--- src/rtl/clock_pkg.sv ---
// Shared types, reset constants and BCD helpers for the wall-clock alarm stage.
// Times are 12-hour BCD: hour 01..12, minute 00..59, plus a PM flag.
package clock_pkg;

  typedef logic [7:0] bcd8_t;

  typedef enum logic [1:0] {
    DISARMED = 2'd0,
    ARMED    = 2'd1,
    RINGING  = 2'd2,
    SNOOZE   = 2'd3
  } alarm_state_e;

  localparam bcd8_t RESET_HH = 8'h12;
  localparam bcd8_t RESET_MM = 8'h00;

  // Both nibbles are checked, so 0x0A or 0x5F are rejected as well.
  function automatic logic bcd_time_legal(input bcd8_t hh, input bcd8_t mm);
    logic hh_ok;
    logic mm_ok;
    hh_ok = ((hh[7:4] == 4'd0) && (hh[3:0] >= 4'd1) && (hh[3:0] <= 4'd9)) ||
            ((hh[7:4] == 4'd1) && (hh[3:0] <= 4'd2));
    mm_ok = (mm[7:4] <= 4'd5) && (mm[3:0] <= 4'd9);
    return hh_ok && mm_ok;
  endfunction

  function automatic logic [6:0] bcd_to_bin(input bcd8_t v);
    return 7'(v[7:4]) * 7'd10 + 7'(v[3:0]);
  endfunction

  // Valid for 0..99.
  function automatic bcd8_t bin_to_bcd(input logic [6:0] v);
    logic [3:0] tens;
    tens = 4'd0;
    for (int i = 1; i <= 9; i++) begin
      if (v >= 7'(i * 10)) tens = 4'(i);
    end
    return {tens, 4'(v - 7'(tens) * 7'd10)};
  endfunction

endpackage

--- src/rtl/alarm_unit_if.sv ---
// Bundle between the wall clock / user controls and the alarm stage.
// set_valid, stop and snooze are single-cycle strobes with no ready: the alarm
// accepts every strobe in the cycle it is high, so the sender never waits.
interface alarm_unit_if;
  import clock_pkg::*;

  logic         ena;
  bcd8_t        hh;
  bcd8_t        mm;
  bcd8_t        ss;
  logic         pm;
  logic         arm_en;
  logic         set_valid;
  bcd8_t        set_hh;
  bcd8_t        set_mm;
  logic         set_pm;
  logic         stop;
  logic         snooze;

  logic         ring;
  logic         snoozing;
  logic         set_err;
  bcd8_t        alm_hh;
  bcd8_t        alm_mm;
  logic         alm_pm;
  alarm_state_e dbg_state;

  modport master (
    output ena, hh, mm, ss, pm, arm_en, set_valid, set_hh, set_mm, set_pm, stop, snooze,
    input  ring, snoozing, set_err, alm_hh, alm_mm, alm_pm, dbg_state
  );

  modport slave (
    input  ena, hh, mm, ss, pm, arm_en, set_valid, set_hh, set_mm, set_pm, stop, snooze,
    output ring, snoozing, set_err, alm_hh, alm_mm, alm_pm, dbg_state
  );

endinterface

--- src/rtl/bcd_time_add.sv ---
// Combinational 12-hour BCD add of a fixed number of minutes, with hour
// carry (12 -> 01 keeps PM, 11 -> 12 toggles PM).
module bcd_time_add
  import clock_pkg::*;
#(
  parameter int unsigned ADD_MIN = 5
) (
  input  bcd8_t hh_i,
  input  bcd8_t mm_i,
  input  logic  pm_i,
  output bcd8_t hh_o,
  output bcd8_t mm_o,
  output logic  pm_o
);

  logic [6:0] mm_raw;
  logic [6:0] mm_wrap;
  logic       carry;
  logic [6:0] hh_bin;
  logic [6:0] hh_inc;

  always_comb begin
    mm_raw  = bcd_to_bin(mm_i) + 7'(ADD_MIN);
    carry   = (mm_raw >= 7'd60);
    mm_wrap = carry ? (mm_raw - 7'd60) : mm_raw;
    hh_bin  = bcd_to_bin(hh_i);
    hh_inc  = hh_bin;
    pm_o    = pm_i;
    if (carry) begin
      if (hh_bin == 7'd12) begin
        hh_inc = 7'd1;
      end else begin
        hh_inc = hh_bin + 7'd1;
        if (hh_inc == 7'd12) pm_o = ~pm_i;
      end
    end
    hh_o = bin_to_bcd(hh_inc);
    mm_o = bin_to_bcd(mm_wrap);
  end

endmodule

--- src/rtl/alarm_unit.sv ---
// Alarm stage behind the 12-hour BCD wall clock: stored alarm time, ring with
// automatic timeout, stop, and a single fixed-length snooze.
module alarm_unit
  import clock_pkg::*;
#(
  parameter int unsigned RING_SECS  = 60,
  parameter int unsigned SNOOZE_MIN = 5
) (
  input logic         clk,
  input logic         reset_n,
  alarm_unit_if.slave bus
);

  alarm_state_e state_q, state_d;
  bcd8_t        alm_hh_q, alm_hh_d;
  bcd8_t        alm_mm_q, alm_mm_d;
  logic         alm_pm_q, alm_pm_d;
  bcd8_t        tgt_hh_q, tgt_hh_d;
  bcd8_t        tgt_mm_q, tgt_mm_d;
  logic         tgt_pm_q, tgt_pm_d;
  logic [7:0]   cnt_q, cnt_d;
  logic         match_q;
  logic         ring_q, snoozing_q, set_err_q;
  logic         set_err_d;

  logic         match;
  logic         hit;
  logic         set_legal;
  bcd8_t        snz_hh;
  bcd8_t        snz_mm;
  logic         snz_pm;

  bcd_time_add #(
    .ADD_MIN (SNOOZE_MIN)
  ) u_add (
    .hh_i (bus.hh),
    .mm_i (bus.mm),
    .pm_i (bus.pm),
    .hh_o (snz_hh),
    .mm_o (snz_mm),
    .pm_o (snz_pm)
  );

  // Edge detect so a clock parked on the target second rings only once.
  assign match = (bus.hh == tgt_hh_q) && (bus.mm == tgt_mm_q) &&
                 (bus.pm == tgt_pm_q) && (bus.ss == 8'h00);
  assign hit       = match && !match_q;
  assign set_legal = bcd_time_legal(bus.set_hh, bus.set_mm);

  always_comb begin
    state_d   = state_q;
    cnt_d     = cnt_q;
    alm_hh_d  = alm_hh_q;
    alm_mm_d  = alm_mm_q;
    alm_pm_d  = alm_pm_q;
    tgt_hh_d  = tgt_hh_q;
    tgt_mm_d  = tgt_mm_q;
    tgt_pm_d  = tgt_pm_q;
    set_err_d = 1'b0;

    if (bus.set_valid) begin
      if (set_legal) begin
        alm_hh_d = bus.set_hh;
        alm_mm_d = bus.set_mm;
        alm_pm_d = bus.set_pm;
      end else begin
        set_err_d = 1'b1;
      end
    end

    unique case (state_q)
      DISARMED: begin
        if (bus.arm_en) state_d = ARMED;
      end
      ARMED: begin
        if (hit) begin
          state_d = RINGING;
          cnt_d   = 8'd0;
        end
      end
      RINGING: begin
        if (bus.stop) begin
          state_d = ARMED;
        end else if (bus.snooze) begin
          state_d  = SNOOZE;
          tgt_hh_d = snz_hh;
          tgt_mm_d = snz_mm;
          tgt_pm_d = snz_pm;
        end else if (bus.ena) begin
          if (cnt_q == 8'(RING_SECS - 1)) state_d = ARMED;
          else                            cnt_d   = cnt_q + 8'd1;
        end
      end
      SNOOZE: begin
        if (bus.stop) begin
          state_d = ARMED;
        end else if (hit) begin
          state_d = RINGING;
          cnt_d   = 8'd0;
        end
      end
      default: state_d = DISARMED;
    endcase

    if (bus.set_valid && set_legal) state_d = ARMED;
    if (!bus.arm_en)                state_d = DISARMED;

    // Outside RINGING/SNOOZE the target tracks the stored alarm, which also
    // covers the reload on every entry into ARMED.
    if ((state_d == ARMED) || (state_d == DISARMED)) begin
      tgt_hh_d = alm_hh_d;
      tgt_mm_d = alm_mm_d;
      tgt_pm_d = alm_pm_d;
    end
  end

  always_ff @(posedge clk or negedge reset_n) begin
    if (!reset_n) begin
      state_q    <= DISARMED;
      alm_hh_q   <= RESET_HH;
      alm_mm_q   <= RESET_MM;
      alm_pm_q   <= 1'b0;
      tgt_hh_q   <= RESET_HH;
      tgt_mm_q   <= RESET_MM;
      tgt_pm_q   <= 1'b0;
      cnt_q      <= 8'd0;
      match_q    <= 1'b0;
      ring_q     <= 1'b0;
      snoozing_q <= 1'b0;
      set_err_q  <= 1'b0;
    end else begin
      state_q    <= state_d;
      alm_hh_q   <= alm_hh_d;
      alm_mm_q   <= alm_mm_d;
      alm_pm_q   <= alm_pm_d;
      tgt_hh_q   <= tgt_hh_d;
      tgt_mm_q   <= tgt_mm_d;
      tgt_pm_q   <= tgt_pm_d;
      cnt_q      <= cnt_d;
      match_q    <= match;
      ring_q     <= (state_d == RINGING);
      snoozing_q <= (state_d == SNOOZE);
      set_err_q  <= set_err_d;
    end
  end

  assign bus.ring      = ring_q;
  assign bus.snoozing  = snoozing_q;
  assign bus.set_err   = set_err_q;
  assign bus.alm_hh    = alm_hh_q;
  assign bus.alm_mm    = alm_mm_q;
  assign bus.alm_pm    = alm_pm_q;
  assign bus.dbg_state = state_q;

endmodule

--- src/flat_wrapper.sv ---
// flat-port wrapper written by rule: the top's interface ports become plain ports
module alarm_unit_flat import clock_pkg::*;
#(
  parameter int unsigned RING_SECS  = 60,
  parameter int unsigned SNOOZE_MIN = 5
)
  (clk, reset_n, bus_ena, bus_hh, bus_mm, bus_ss, bus_pm, bus_arm_en, bus_set_valid, bus_set_hh, bus_set_mm, bus_set_pm, bus_stop, bus_snooze, bus_ring, bus_snoozing, bus_set_err, bus_alm_hh, bus_alm_mm, bus_alm_pm, bus_dbg_state);
  alarm_unit_if bus_i ();
  input logic clk;
  input logic reset_n;
  input wire logic [$bits(bus_i.ena)-1:0] bus_ena;
  input wire logic [$bits(bus_i.hh)-1:0] bus_hh;
  input wire logic [$bits(bus_i.mm)-1:0] bus_mm;
  input wire logic [$bits(bus_i.ss)-1:0] bus_ss;
  input wire logic [$bits(bus_i.pm)-1:0] bus_pm;
  input wire logic [$bits(bus_i.arm_en)-1:0] bus_arm_en;
  input wire logic [$bits(bus_i.set_valid)-1:0] bus_set_valid;
  input wire logic [$bits(bus_i.set_hh)-1:0] bus_set_hh;
  input wire logic [$bits(bus_i.set_mm)-1:0] bus_set_mm;
  input wire logic [$bits(bus_i.set_pm)-1:0] bus_set_pm;
  input wire logic [$bits(bus_i.stop)-1:0] bus_stop;
  input wire logic [$bits(bus_i.snooze)-1:0] bus_snooze;
  output wire logic [$bits(bus_i.ring)-1:0] bus_ring;
  output wire logic [$bits(bus_i.snoozing)-1:0] bus_snoozing;
  output wire logic [$bits(bus_i.set_err)-1:0] bus_set_err;
  output wire logic [$bits(bus_i.alm_hh)-1:0] bus_alm_hh;
  output wire logic [$bits(bus_i.alm_mm)-1:0] bus_alm_mm;
  output wire logic [$bits(bus_i.alm_pm)-1:0] bus_alm_pm;
  output wire logic [$bits(bus_i.dbg_state)-1:0] bus_dbg_state;
  assign bus_i.ena = bus_ena;
  assign bus_i.hh = bus_hh;
  assign bus_i.mm = bus_mm;
  assign bus_i.ss = bus_ss;
  assign bus_i.pm = bus_pm;
  assign bus_i.arm_en = bus_arm_en;
  assign bus_i.set_valid = bus_set_valid;
  assign bus_i.set_hh = bus_set_hh;
  assign bus_i.set_mm = bus_set_mm;
  assign bus_i.set_pm = bus_set_pm;
  assign bus_i.stop = bus_stop;
  assign bus_i.snooze = bus_snooze;
  assign bus_ring = bus_i.ring;
  assign bus_snoozing = bus_i.snoozing;
  assign bus_set_err = bus_i.set_err;
  assign bus_alm_hh = bus_i.alm_hh;
  assign bus_alm_mm = bus_i.alm_mm;
  assign bus_alm_pm = bus_i.alm_pm;
  assign bus_dbg_state = bus_i.dbg_state;
  alarm_unit #(.RING_SECS(RING_SECS), .SNOOZE_MIN(SNOOZE_MIN)) u_core (.clk(clk), .reset_n(reset_n), .bus(bus_i));
endmodule
--- config.mk ---
export PLATFORM = ihp-sg13g2
export DESIGN_NAME = alarm_unit_flat
export DESIGN_NICKNAME = d
export VERILOG_FILES = /design/src/rtl/clock_pkg.sv /design/src/rtl/alarm_unit_if.sv /design/src/rtl/bcd_time_add.sv /design/src/rtl/alarm_unit.sv /design/src/flat_wrapper.sv
export SDC_FILE = /design/constraint.sdc
export NUM_CORES = 1
export LEC_CHECK = 0
export ABC_CLOCK_PERIOD_IN_PS = 6200
export BUFFER_PORTS_ARGS = -buffer_cell sg13g2_buf_2
export CAP_MARGIN = 15
export CORE_ASPECT_RATIO = 2
export CORE_MARGIN = 20
export CORE_UTILIZATION = 45
export DETAILED_ROUTE_END_ITERATION = 12
export PLACE_DENSITY = 0.66
export SLEW_MARGIN = 20
export SYNTH_ARGS = -nofsm -noshare
export SYNTH_HDL_FRONTEND = slang
export SYNTH_HIERARCHICAL = 1
export SYNTH_SLANG_ARGS = --single-unit
--- constraint.sdc ---
create_clock -name clk -period 6.2 [get_ports clk]
set_input_delay 0.31 -clock clk [delete_from_list [all_inputs] [get_ports clk]]
set_output_delay 0.31 -clock clk [all_outputs]
set_load 0.05 [all_outputs]
# Word level (Yosys, flattened, before mapping)
# Index checks and enable logic that the tools add are counted.
# Widths: inputs -> output; s select.
totals:
  reg_bits: 48
  input_bits: 49
  word_cells: 150
op_classes:
  n_eq_ne: 19
  magnitude_cmp: 24
  mul: 4
  n_reduce_logical: 22
  muxes: 60
  add_sub_neg: 8
  bitwise: 1
ops:
  columns: ["op", "n"]
  rows:
  - ["$mux 8", 18]
  - ["$mux 4", 16]
  - ["$ge 7x6->1 const B", 7]
  - ["$ge 7x7->1 const B", 6]
  - ["$ge 7x5->1 const B", 4]
  - ["$pmux 8 s3", 1]
  - ["$mux 7", 3]
  - ["$eq 8x8->1", 2]
  - ["$mux 2", 8]
  - ["$add 7x4->7", 2]
  - ["$eq 7x4->1 const B", 2]
  - ["$ge 7x4->1 const B", 2]
  - ["$mux 1", 13]
  - ["$mul 4x3->6 const B", 2]
  - ["$logic_and 1x1->1", 10]
  - ["$ne 2x2->1 const B", 5]
  - ["$add 8x1->8 const B", 1]
  - ["$eq 2x2->1 const B", 4]
  - ["$eq 8x6->1 const B", 1]
  - ["$le 4x4->1 const B", 2]
  - ["$logic_not 8->1", 1]
  - ["$mul 4x3->3 const B", 2]
  - ["$pmux 2 s4", 1]
  - ["$sub 4x4->4", 2]
  - ["other kinds (19)", 23]

# Longest topological paths before layout
# Gate-level depths: netlist of run 1.
depth:
  word_depth: 21
  ltp_mapped: 24
  mapped_depth_nobuf: 18

# By module
# The synthesis of run 1 kept the hierarchy.
modules_own_cells:
  columns: ["mod", "cells_each", "area_each_um2", "instances"]
  rows:
  - ["alarm_unit", 252, 4869.7, 1]
  - ["bcd_time_add", 389, 4002.2, 1]

# Least setup slack after synthesis of run 1
# No wires, ideal clock.
synth_path:
  path_type: "input-to-reg"
  from: "input port bus_mm[6]"
  to: "register u_core.tgt_hh_q[2]"
  n_path_buf: 4
  slack_ps: 3285
  setup_time_ps: 122
  required_ps: 6078
  cell_stages: 21
  arrival_time_ps: 2793
  path_cell_list: "xnor2_1 xnor2_1 a221oi_1 buf_4 or2_1 buf_4 a21oi_2 a21oi_2 a221oi_1 or4_1 buf_8 nor4_2 or2_1 a22oi_1 buf_4 or3_1 a21oi_2 xnor2_1 mux2_1 mux2_1 mux2_1"
synth_between:
  elab_chain_len: 21
  elab_cells_between_ends: 46
  classes_between: "add/sub (3); mul (2); order compare (10); eq/ne (3); mux (19); reduce/logical (9)"
synth_lines:
  columns: ["element", "line_no", "text"]
  rows:
  - ["start: declaration", "flat_wrapper.sv:13", "input wire logic [$bits(bus_i.mm)-1:0] bus_mm;"]
  - ["$mul 4x3->6 (*)", "clock_pkg.sv:28", "return 7'(v[7:4]) * 7'd10 + 7'(v[3:0]);"]
  - ["$add 7x4->7 (*)", "clock_pkg.sv:28", null]
  - ["$add 7x3->7 (*)", "bcd_time_add.sv:23", "mm_raw = bcd_to_bin(mm_i) + 7'(ADD_MIN);"]
  - ["$ge 7x6->1 (*)", "bcd_time_add.sv:24", "carry = (mm_raw >= 7'd60);"]
  - ["$mux 7 (*)", "bcd_time_add.sv:29", "if (carry) begin"]
  - ["$ge 7x4->1", "clock_pkg.sv:36", "if (v >= 7'(i * 10)) tens = 4'(i);"]
  - ["$mux 1", "clock_pkg.sv:36", null]
  - ["$mux 4 (8 in series)", "clock_pkg.sv:36", null]
  - ["$mul 4x3->3", "clock_pkg.sv:38", "return {tens, 4'(v - 7'(tens) * 7'd10)};"]
  - ["$sub 4x4->4 (*)", "clock_pkg.sv:38", null]
  - ["net u_core.snz_hh[2]", "alarm_unit.sv:29", "bcd8_t snz_hh;"]
  - ["$mux 8 (*)", "alarm_unit.sv:84", "end else if (bus.snooze) begin"]
  - ["$mux 8 (*)", "alarm_unit.sv:82", "if (bus.stop) begin"]
  - ["$mux 8 (*)", "alarm_unit.sv:71", "unique case (state_q)"]
  - ["$mux 8 (*)", "alarm_unit.sv:110", "if ((state_d == ARMED) || (state_d == DISARMED)) begin"]
  - ["end signal: assignment", "alarm_unit.sv:136", "tgt_hh_q <= tgt_hh_d;"]
  - ["end: declaration", "alarm_unit.sv:18", "bcd8_t tgt_hh_q, tgt_hh_d;"]
# Mark *: on every way through the listed nets, which the timed path passes. The rest lies on a longest branch. The select of a mux whose other input is x is not followed.
# A chain may end at the register's enable or synchronous reset.

# Worst setup path in the final report of run 1
layout_path:
  from: "input port bus_mm[3]"
  to: "register u_core.tgt_hh_q[3]"
layout_between:
  elab_chain_len: 20
  elab_cells_between_ends: 45
  classes_between: "add/sub (3); mul (1); order compare (10); eq/ne (3); mux (19); reduce/logical (9)"
layout_lines:
  columns: ["element", "line_no"]
  rows:
  - ["$add 7x4->7 (*)", "clock_pkg.sv:28"]
  - ["$add 7x3->7 (*)", "bcd_time_add.sv:23"]
  - ["$ge 7x6->1 (*)", "bcd_time_add.sv:24"]
  - ["$mux 7 (*)", "bcd_time_add.sv:29"]
  - ["$ge 7x4->1", "clock_pkg.sv:36"]
  - ["$mux 1", "clock_pkg.sv:36"]
  - ["$mux 4 (8 in series)", "clock_pkg.sv:36"]
  - ["$mul 4x3->3", "clock_pkg.sv:38"]
  - ["$sub 4x4->4 (*)", "clock_pkg.sv:38"]
  - ["net u_core.snz_hh[3]", "alarm_unit.sv:29"]
  - ["$mux 8 (*)", "alarm_unit.sv:84"]
  - ["$mux 8 (*)", "alarm_unit.sv:82"]
  - ["$mux 8 (*)", "alarm_unit.sv:71"]
  - ["$mux 8 (*)", "alarm_unit.sv:110"]
# Marks and branches as above.

==> results.toml, run 1 <==
[status]
status = "completed"

[detailed_routing]
dr_total_vias = 5144
firstDrtPassIters = 4
wire_per_inst_um = 29.2
drc_errors = 0
dr_wl_metal3_mm = 7.08
drt_iter0_markers = 485
wl_metal4_mm = 2.11
viasPerCell = 7.17
antenna_left = 0
routed_wl_mm = 20.9
metal2_length_mm = 11.7

[placed_design]
dp_hpwl_mm = 17.7
gp_congestion = 0.562
dp_cells = 708
place_area_mm2 = 0.00928
place_ws_ps = 2600
port_buffers = 70

[finish]
stdcell_count = 717
drive_gt1_frac = 0.152
layout_common_cells = "70 x buf_2, 54 x nor2_1, 54 x mux2_1"
layout.nets = 768
layout_commonest_cell = "buf_2"
area_delta_synth_final_pct = 6.93
stdcell_area_mm2 = 0.00949
post-route-util = 0.498
n_antenna_cell = 0

[pwr]
intPower_uw = 673
swShare = 0.301
p_sw_uw = 289
power.density_mw_per_mm2 = 101
clkPwrFrac = 0.190
ir_drop_mv = 1.86
pwr-share-seq = 0.469
leakagePower_nw = 639
pwr-share-comb = 0.340

[cts]
cts.clk_slew.worst_paths_ps = 30
cts_tree = "built"
cts_buffers = 9
cts_buffer_depth = 2
root_buffer = "buf_8"
cts_hold_buf = 0
h-tree-depth = 3
worstSkewPairLatency_ps = 170
cts_setup_buffers = 0
cts.sinks = 48
cts_resized = 0

[timing]
fin_ws_ps = 2710
worstMarginPinSlew_ps = 511
max_freq_mhz = 287
min_period_ps = 3490
finClkSkew_ps = 3.35
rsz0062_at_grt = "false"
hold_viol_final = 0
fin_crit_sh = 0.563
final-setup-viol-count = 0
drv_fanout = 0
tns_ps = 0
drv_slew = 0
maxSlewHeadroom = 0.796

[setup_path]
worstSetupStartpointType = "primary input"
worstPathMaxFanout = 8
slowest_delay_ps = 360
path_cells = "buf_2 > xnor2_1 > xnor2_1 > a221oi_1 > or2_1 > nand2_2 > a21oi_2 > a21oi_2 > nor4_2 > buf_1 > nand2_1 > a21o_1 > a22oi_1 > and3_1 > a21oi_1 > xnor2_1 > mux2_1 > mux2_1 > mux2_1"
path_class = "primary input to register"
crit_family = "compound AO/OA/AOI/OAI gates"
required_ps = 6260
end_kind = "register"
arrival_ps = 3550
crit_buf_inv = 2
worst_path_max_delay_cell = "a221oi_1"

[die]
die_area_mm2 = 0.0332
die_width_um = 139
die_y_um = 239
ioPinCount = 71
rows = 51
fp.coreArea_mm2 = 0.0191
initial_core_util = 0.465
tap_cells = 0

[synth]
synth_simple_gate_area_share = 0.285
synth_fp_nets = 690
synth_comb_area_leader = "simple AND/OR/NAND/NOR gates"
ys_warn_count = 5
synth-compound-area-share = 0.168
ys.flop_type = "dfrbpq_1"
synth_seq_area_share = 0.265
yosysUniqueCellTypes = 39
syn_area_mm2 = 0.00887
synth-xor-area-share = 0.0867
synth_seq_cells = 48
syn_inst = 641
postSynthAreaPerCell_um2 = 13.8
muxShareOfSynthArea = 0.115

[global_route]
antenna_found_initial = 0
groute.usage.overall = 0.0855
grt_pass1_vias = 4689
grt_first_pass_wirelength_mm = 32.3
overflow = 0
grt_start_max_net_pins = 9

[run]
max_cap_viol_count = 0

[hold_path]
hold_path_class = "register to register"
## power by group through the flow
stage | registers [mW] | clock network (mW) | logic [mW]
final | 0.452 | 0.183 | 0.328
after global routing | 0.453 | 0.197 | 0.356
after CTS | 0.452 | 0.185 | 0.325
after detailed placement | 0.456 | 0 | 0.323
after global placement | 0.455 | 0 | 0.317
after floorplan | 0.467 | 0 | 0.232
## path summary, 6_finish.rpt
kind                                      start                    to  slack [ps]  cells after the start
hold reg to reg            u_core/bus.alm_hh[7]  u_core/bus.alm_hh[7]         280                      2
max in group asynchronous               reset_n  u_core/bus.alm_hh[5]        4880                      5
min in group asynchronous               reset_n  u_core/bus.alm_hh[4]         310                      1
setup / recovery                      bus_mm[3]    u_core/tgt_hh_q[3]        2710                     19
setup reg to reg             u_core/tgt_hh_q[5]    u_core/tgt_mm_q[4]        4130                      8
hold / removal             u_core/bus.alm_hh[7]  u_core/bus.alm_hh[7]         280                      2
## layer usage
layer | GRT usage | part of all wire
Metal2 | 0.260 | 0.56
Metal3 | 0.0971 | 0.34
Metal4 | 0.00567 | 0.10
Metal5 | 0 | 0
## cells in the mapped netlist, types with 8 or more instances
cell,count,area [µm²]
nand3_1,45,408
nor4_1,10,109
nor4_2,11,240
nor3_1,19,172
nand4_1,9,98.0
or2_1,11,99.8
nor2b_1,8,72.6
nand2b_1,12,109
a21o_1,11,140
inv_1,37,201
xor2_1,21,305
nor2_1,54,392
a22oi_1,13,141
o21ai_1,45,408
buf_1,18,131
a21oi_1,40,363
a221oi_1,20,290
xnor2_1,32,464
dfrbpq_1,48,2350
nand2_1,49,356
a21oi_2,8,116
mux2_1,54,980
and2_1,8,72.6
buf_4,11,160
## registers in the layout (all words and copies together), names as in the netlist
name / cells
u_core/match_q: 1
u_core/bus.set_err: 1
u_core/bus.alm_hh: 8
u_core/tgt_pm_q: 1
u_core/bus.ring: 1
u_core/tgt_mm_q: 8
u_core/bus.snoozing: 1
u_core/tgt_hh_q: 8
u_core/bus.dbg_state: 2
u_core/bus.alm_pm: 1
u_core/bus.alm_mm: 8
u_core/cnt_q: 8
## per-stage QoR
| stage | hold WS [ps] | total power [mW] |
|---|---|---|
| detailed placement | 283 | 0.779 |
| finish | 284 | 0.963 |
| global route | 288 | 1.01 |
| global placement | 276 | 0.773 |
| CTS | 288 | 0.962 |
| floorplan | 263 | 0.699 |
## logic make-up (layout without fill, tap and decap cells)
kind of cell,after synthesis,after routing
AND/OR/NAND/NOR,266,266
other,1,1
multiplexers,56,56
buffers and inverters,78,154
AO/OA/AOI/OAI,139,139
XOR/XNOR,53,53
flip-flops,48,48
## layout make-up
type / count / area, µm²
repair buffers: 108 / 911
clock buffers: 9 / 212
inverters: 37 / 201
fillers: 1155 / 9570
multi-input cells: 514 / 5800
flip-flops and latches: 48 / 2350
tie cells: 1 / 7.26
## worst register-to-register path: stages, from the launching register on
cell,delay (ps)
dfrbpq_1,180
xor2_1,130
nor4_2,210
nand3_1,150
o21ai_1,440
buf_1,280
buf_1,240
mux2_1,210
mux2_1,110
Note: power is estimated with default switching activity, not from simulation.
==> inputs of run 2 (changes only) <==
Settings changed: ABC_CLOCK_PERIOD_IN_PS 6200 to 3100, PLACE_DENSITY 0.66 to 0.69.
Clock period 6.2 ns to 3.1 ns, I/O delays scaled along.
==> results.toml, run 2 (same netlist as run 1, synthesis figures left out) <==
[status]
status = "completed"

[pwr]
ir_drop_mv = 4.63
intPower_mw = 1.36
pwr-share-seq = 0.463
p_sw_uw = 593
power.density_mw_per_mm2 = 202
leakagePower_nw = 628
clkPwrFrac = 0.189
finalPower_mw = 1.95
pwr-share-comb = 0.349
swShare = 0.304

[setup_path]
r2r-start = "u_core/tgt_hh_q[2]"
arrival_ps = 3020
path_class = "primary input to register"
worstPathMaxFanout = 8
r2r-end = "u_core/tgt_hh_q[2]"
required_ps = 3150
worstSetupStartpointType = "primary input"
end_kind = "register"
reg2regPathDepth = 8
reg2reg_slack_ps = 1210

[cts]
cts_buffers = 9
root_buffer = "buf_8"
cts_buffer_depth = 2
cts.sinks = 48
cts_tree = "built"
cts_setup_buffers = 0
cts_hold_buf = 0
cts.clk_slew.worst_paths_ps = 30
worstSkewPairLatency_ps = 170
cts_resized = 0
h-tree-depth = 3

[global_route]
grt_first_pass_wirelength_mm = 32.7
grt_pass1_vias = 4790
antenna_found_initial = 0
grt_start_max_net_pins = 9
groute.usage.overall = 0.0861
overflow = 0

[finish]
layout_commonest_cell = "buf_2"
drive_gt1_frac = 0.151
n_antenna_cell = 0
post-route-util = 0.507
area_delta_synth_final_pct = 8.96
layout.nets = 792
layout_common_cells = "73 x buf_2, 59 x buf_1, 54 x nor2_1, 54 x mux2_1, 49 x nand2_1"
stdcell_area_mm2 = 0.00967
nFillCells = 1154

[placed_design]
gp_congestion = 0.530
dp_hpwl_mm = 17.9
place_area_mm2 = 0.00941
port_buffers = 70

[die]
rows = 51
die_width_um = 139
initial_core_util = 0.465
fp.coreArea_mm2 = 0.0191
tap_cells = 0
die_area_mm2 = 0.0332
ioPinCount = 71
die_y_um = 239

[timing]
min_period_ps = 2970
max_freq_mhz = 337
finClkSkew_ps = 3.21
drv_slew = 0
fin_crit_sh = 0.957
drv_fanout = 0
worstMarginPinSlew_ps = 425
rsz0062_at_grt = "true"
holdWs_ps = 147
maxSlewHeadroom = 0.830
final-setup-viol-count = 0
hold_viol_final = 0

[hold_path]
min-delay-start = "bus_set_valid"
min_to = "u_core/bus.set_err"
whs_path_depth = 2
hold_path_class = "primary input to register"

[detailed_routing]
wire_per_inst_um = 28.8
antenna_left = 0
routed_wl_mm = 21.3
viasPerCell = 7.18
dr_total_vias = 5319
drt_iter0_markers = 496
firstDrtPassIters = 5
drc_errors = 0

[run]
max_cap_viol_count = 0
## run 2: per-stage QoR
stage	setup slack, ps	cells	TNS (ps)
floorplan	340	641	0
global placement	117	726	0
detailed placement	13.4	726	0
CTS	187	735	0
global route	-0.373	741	-0.373
finish	134	741	0
## run 2: critical path, cell delays in order
cell and delay, ps:
buf_2 100, nor2_1 190, o21ai_1 170, a221oi_1 220, or2_1 220, a21oi_2 100
a21oi_2 180, a221oi_1 150, or4_1 310, nor4_2 160, or2_1 120, a22oi_1 170
or3_1 210, a21oi_2 100, xnor2_1 100, mux2_1 130, mux2_1 110, mux2_1 110
## run 2: per-layer routing
layer | global-route usage | share of wire | wire length, µm
Metal2 | 0.260 | 0.57 | 12100
Metal3 | 0.0938 | 0.32 | 6890
Metal4 | 0.0129 | 0.11 | 2350
Metal5 | 0 | 0.00047 | 10
## run 2: final cells by class
cell class	instances	area (µm²)	share of cell area
repair buffers	132	1090	0.113
flip-flops and latches	48	2350	0.243
inverters	37	201	0.0208
clock buffers	9	212	0.0220
multi-input cells	514	5800	0.600
tie cells	1	7.26	0.000751
## run 2: worst max-delay path by stage
stage               slack (ps)            endpoint  startpoint  depth (start not counted)
floorplan                  340  u_core/tgt_hh_q[2]   bus_mm[6]                         21
global placement           120  u_core/tgt_mm_q[3]   bus_mm[1]                         18
detailed placement          10  u_core/tgt_mm_q[3]   bus_mm[4]                         18
CTS                        190  u_core/tgt_mm_q[3]   bus_mm[4]                         18
global route              -0.4  u_core/tgt_mm_q[3]   bus_mm[3]                         20
finish                     130  u_core/tgt_hh_q[2]   bus_mm[4]                         18
## run 2: power by group through the flow
stage / combinational, mW / sequential (mW) / clock (mW)
after floorplan: 0.464 / 0.934 / 0
after global placement: 0.648 / 0.910 / 0
after detailed placement: 0.660 / 0.911 / 0
after CTS: 0.666 / 0.904 / 0.372
after global routing: 0.742 / 0.907 / 0.394
final: 0.681 / 0.904 / 0.369
==> inputs of run 3 (changes only) <==
Settings changed: ABC_CLOCK_PERIOD_IN_PS 3100 to 2410.
Clock period 3.1 ns to 2.41 ns, I/O delays scaled along.
==> results.toml, run 3 (same netlist as run 1, synthesis figures left out) <==
[status]
status = "finished, violations left"
violations = "negative setup slack"

[cts]
cts_tree = "built"
h-tree-depth = 3
root_buffer = "buf_8"
cts.clk_slew.worst_paths_ps = 30
cts.sinks = 48
cts_buffer_depth = 2
cts_hold_buf = 0
cts_buffers = 9
worstSkewPairLatency_ps = 170

[global_route]
grt_first_pass_wirelength_mm = 35.9
grt_start_max_net_pins = 9
antenna_found_initial = 0
overflow = 0
groute.usage.overall = 0.0932
grt_pass1_vias = 5503

[die]
die_area_mm2 = 0.0332
die_width_um = 139
ioPinCount = 71
die_y_um = 239
fp.coreArea_mm2 = 0.0191
rows = 51
tap_cells = 0
initial_core_util = 0.465

[detailed_routing]
firstDrtPassIters = 6
wire_per_inst_um = 25.4
viasPerCell = 6.54
wl_metal4_mm = 2.69
routed_wl_mm = 23.6
dr_wl_metal3_mm = 7.78
dr_total_vias = 6086
drc_errors = 0
metal2_length_mm = 13.2
drt_iter0_markers = 576
antenna_left = 0

[setup_path]
required_ps = 2470
end_kind = "register"
arrival_ps = 2790
worstPathMaxFanout = 8
worstSetupStartpointType = "primary input"
path_class = "primary input to register"

[timing]
rsz0062_at_grt = "true"
drv_fanout = 0
final-setup-viol-count = 9
drv_slew = 0
fin_crit_sh = 1.13
holdWs_ps = 113
worstMarginPinSlew_ps = 410
finClkSkew_ps = 4.51
max_freq_mhz = 366
maxSlewHeadroom = 0.837
hold_viol_final = 0
min_period_ps = 2730
fin_ws_ps = -322

[hold_path]
hold_path_class = "primary input to register"

[placed_design]
gp_congestion = 0.530
dp_hpwl_mm = 18.9
port_buffers = 70
dp_cells = 872
place_area_mm2 = 0.0106

[pwr]
ir_drop_mv = 3.24
power.density_mw_per_mm2 = 243
leakagePower_nw = 538
finalPower_mw = 2.81

[run]
max_cap_viol_count = 0

[finish]
layout_common_cells = "203 x buf_1, 102 x buf_2, 53 x mux2_1"
stdcell_area_mm2 = 0.0116
stdcell_count = 930
layout.nets = 981
drive_gt1_frac = 0.213
post-route-util = 0.607
n_antenna_cell = 0
layout_commonest_cell = "buf_1"
area_delta_synth_final_pct = 30.5
## run 3: where the power goes
| part | switching [mW] | internal [mW] |
|---|---|---|
| logic | 0.636 | 0.532 |
| registers | 0.0263 | 1.14 |
| clock network | 0.202 | 0.275 |
| total | 0.864 | 1.94 |
## run 3: final cells by class
cell class | count | area, µm²
clock buffer | 9 | 212
fill | 1034 | 7480
inverter | 37 | 209
multi-input combinational | 514 | 5990
sequential | 48 | 2350
tie | 1 | 7.26
timing repair buffer | 321 | 2810
## run 3: what timing repair did
action | in CTS | in global routing
pin swaps | 40 | 44
gates resized for setup | 43 | 38
hold endpoints to repair | 0 | 0
endpoints found under the setup margin | 9 | 11
setup buffers | 36 | 18
## run 3: critical path, stage by stage
cell and delay, ps:
buf_16 60, buf_8 80, nor2_2 110, o21ai_1 140, a221oi_1 240, or2_1 180
a21oi_2 90, a21oi_2 120, buf_1 100, buf_1 60, buf_1 60, buf_1 70
buf_1 90, nor2_2 60, a21oi_2 80, nand4_1 130, a22oi_1 210, buf_4 160
or3_1 90, a21oi_2 60, xnor2_1 110, mux2_1 130, mux2_1 120, mux2_1 110
## run 3: metrics by stage
stage	setup TNS [ps]	setup WS [ps]
after CTS	-544	-166
after global placement	-2750	-405
after detailed placement	-3720	-509
after global routing	-2900	-447
after floorplan	-1110	-310
final	-1610	-322
## run 3: path summary, 6_finish.rpt
kind,start,to,slack (ps),cells after the start
hold / removal,bus_set_valid,u_core/bus.set_err,110,2
max in group asynchronous,reset_n,u_core/cnt_q[2],1640,3
setup / recovery,bus_mm[4],u_core/tgt_hh_q[2],-320,24
hold reg to reg,u_core/bus.alm_mm[7],u_core/bus.alm_mm[7],290,2
setup reg to reg,u_core/tgt_hh_q[2],u_core/tgt_hh_q[6],710,8
min in group asynchronous,reset_n,u_core/tgt_hh_q[4],190,1
## run 3: metal layers
metal,part of all wire,GRT usage,up-vias
Metal1,-,-,2899
Metal2,0.56,0.276,2780
Metal3,0.33,0.107,405
Metal4,0.11,0.0115,2
Metal5,0.00034,0,-
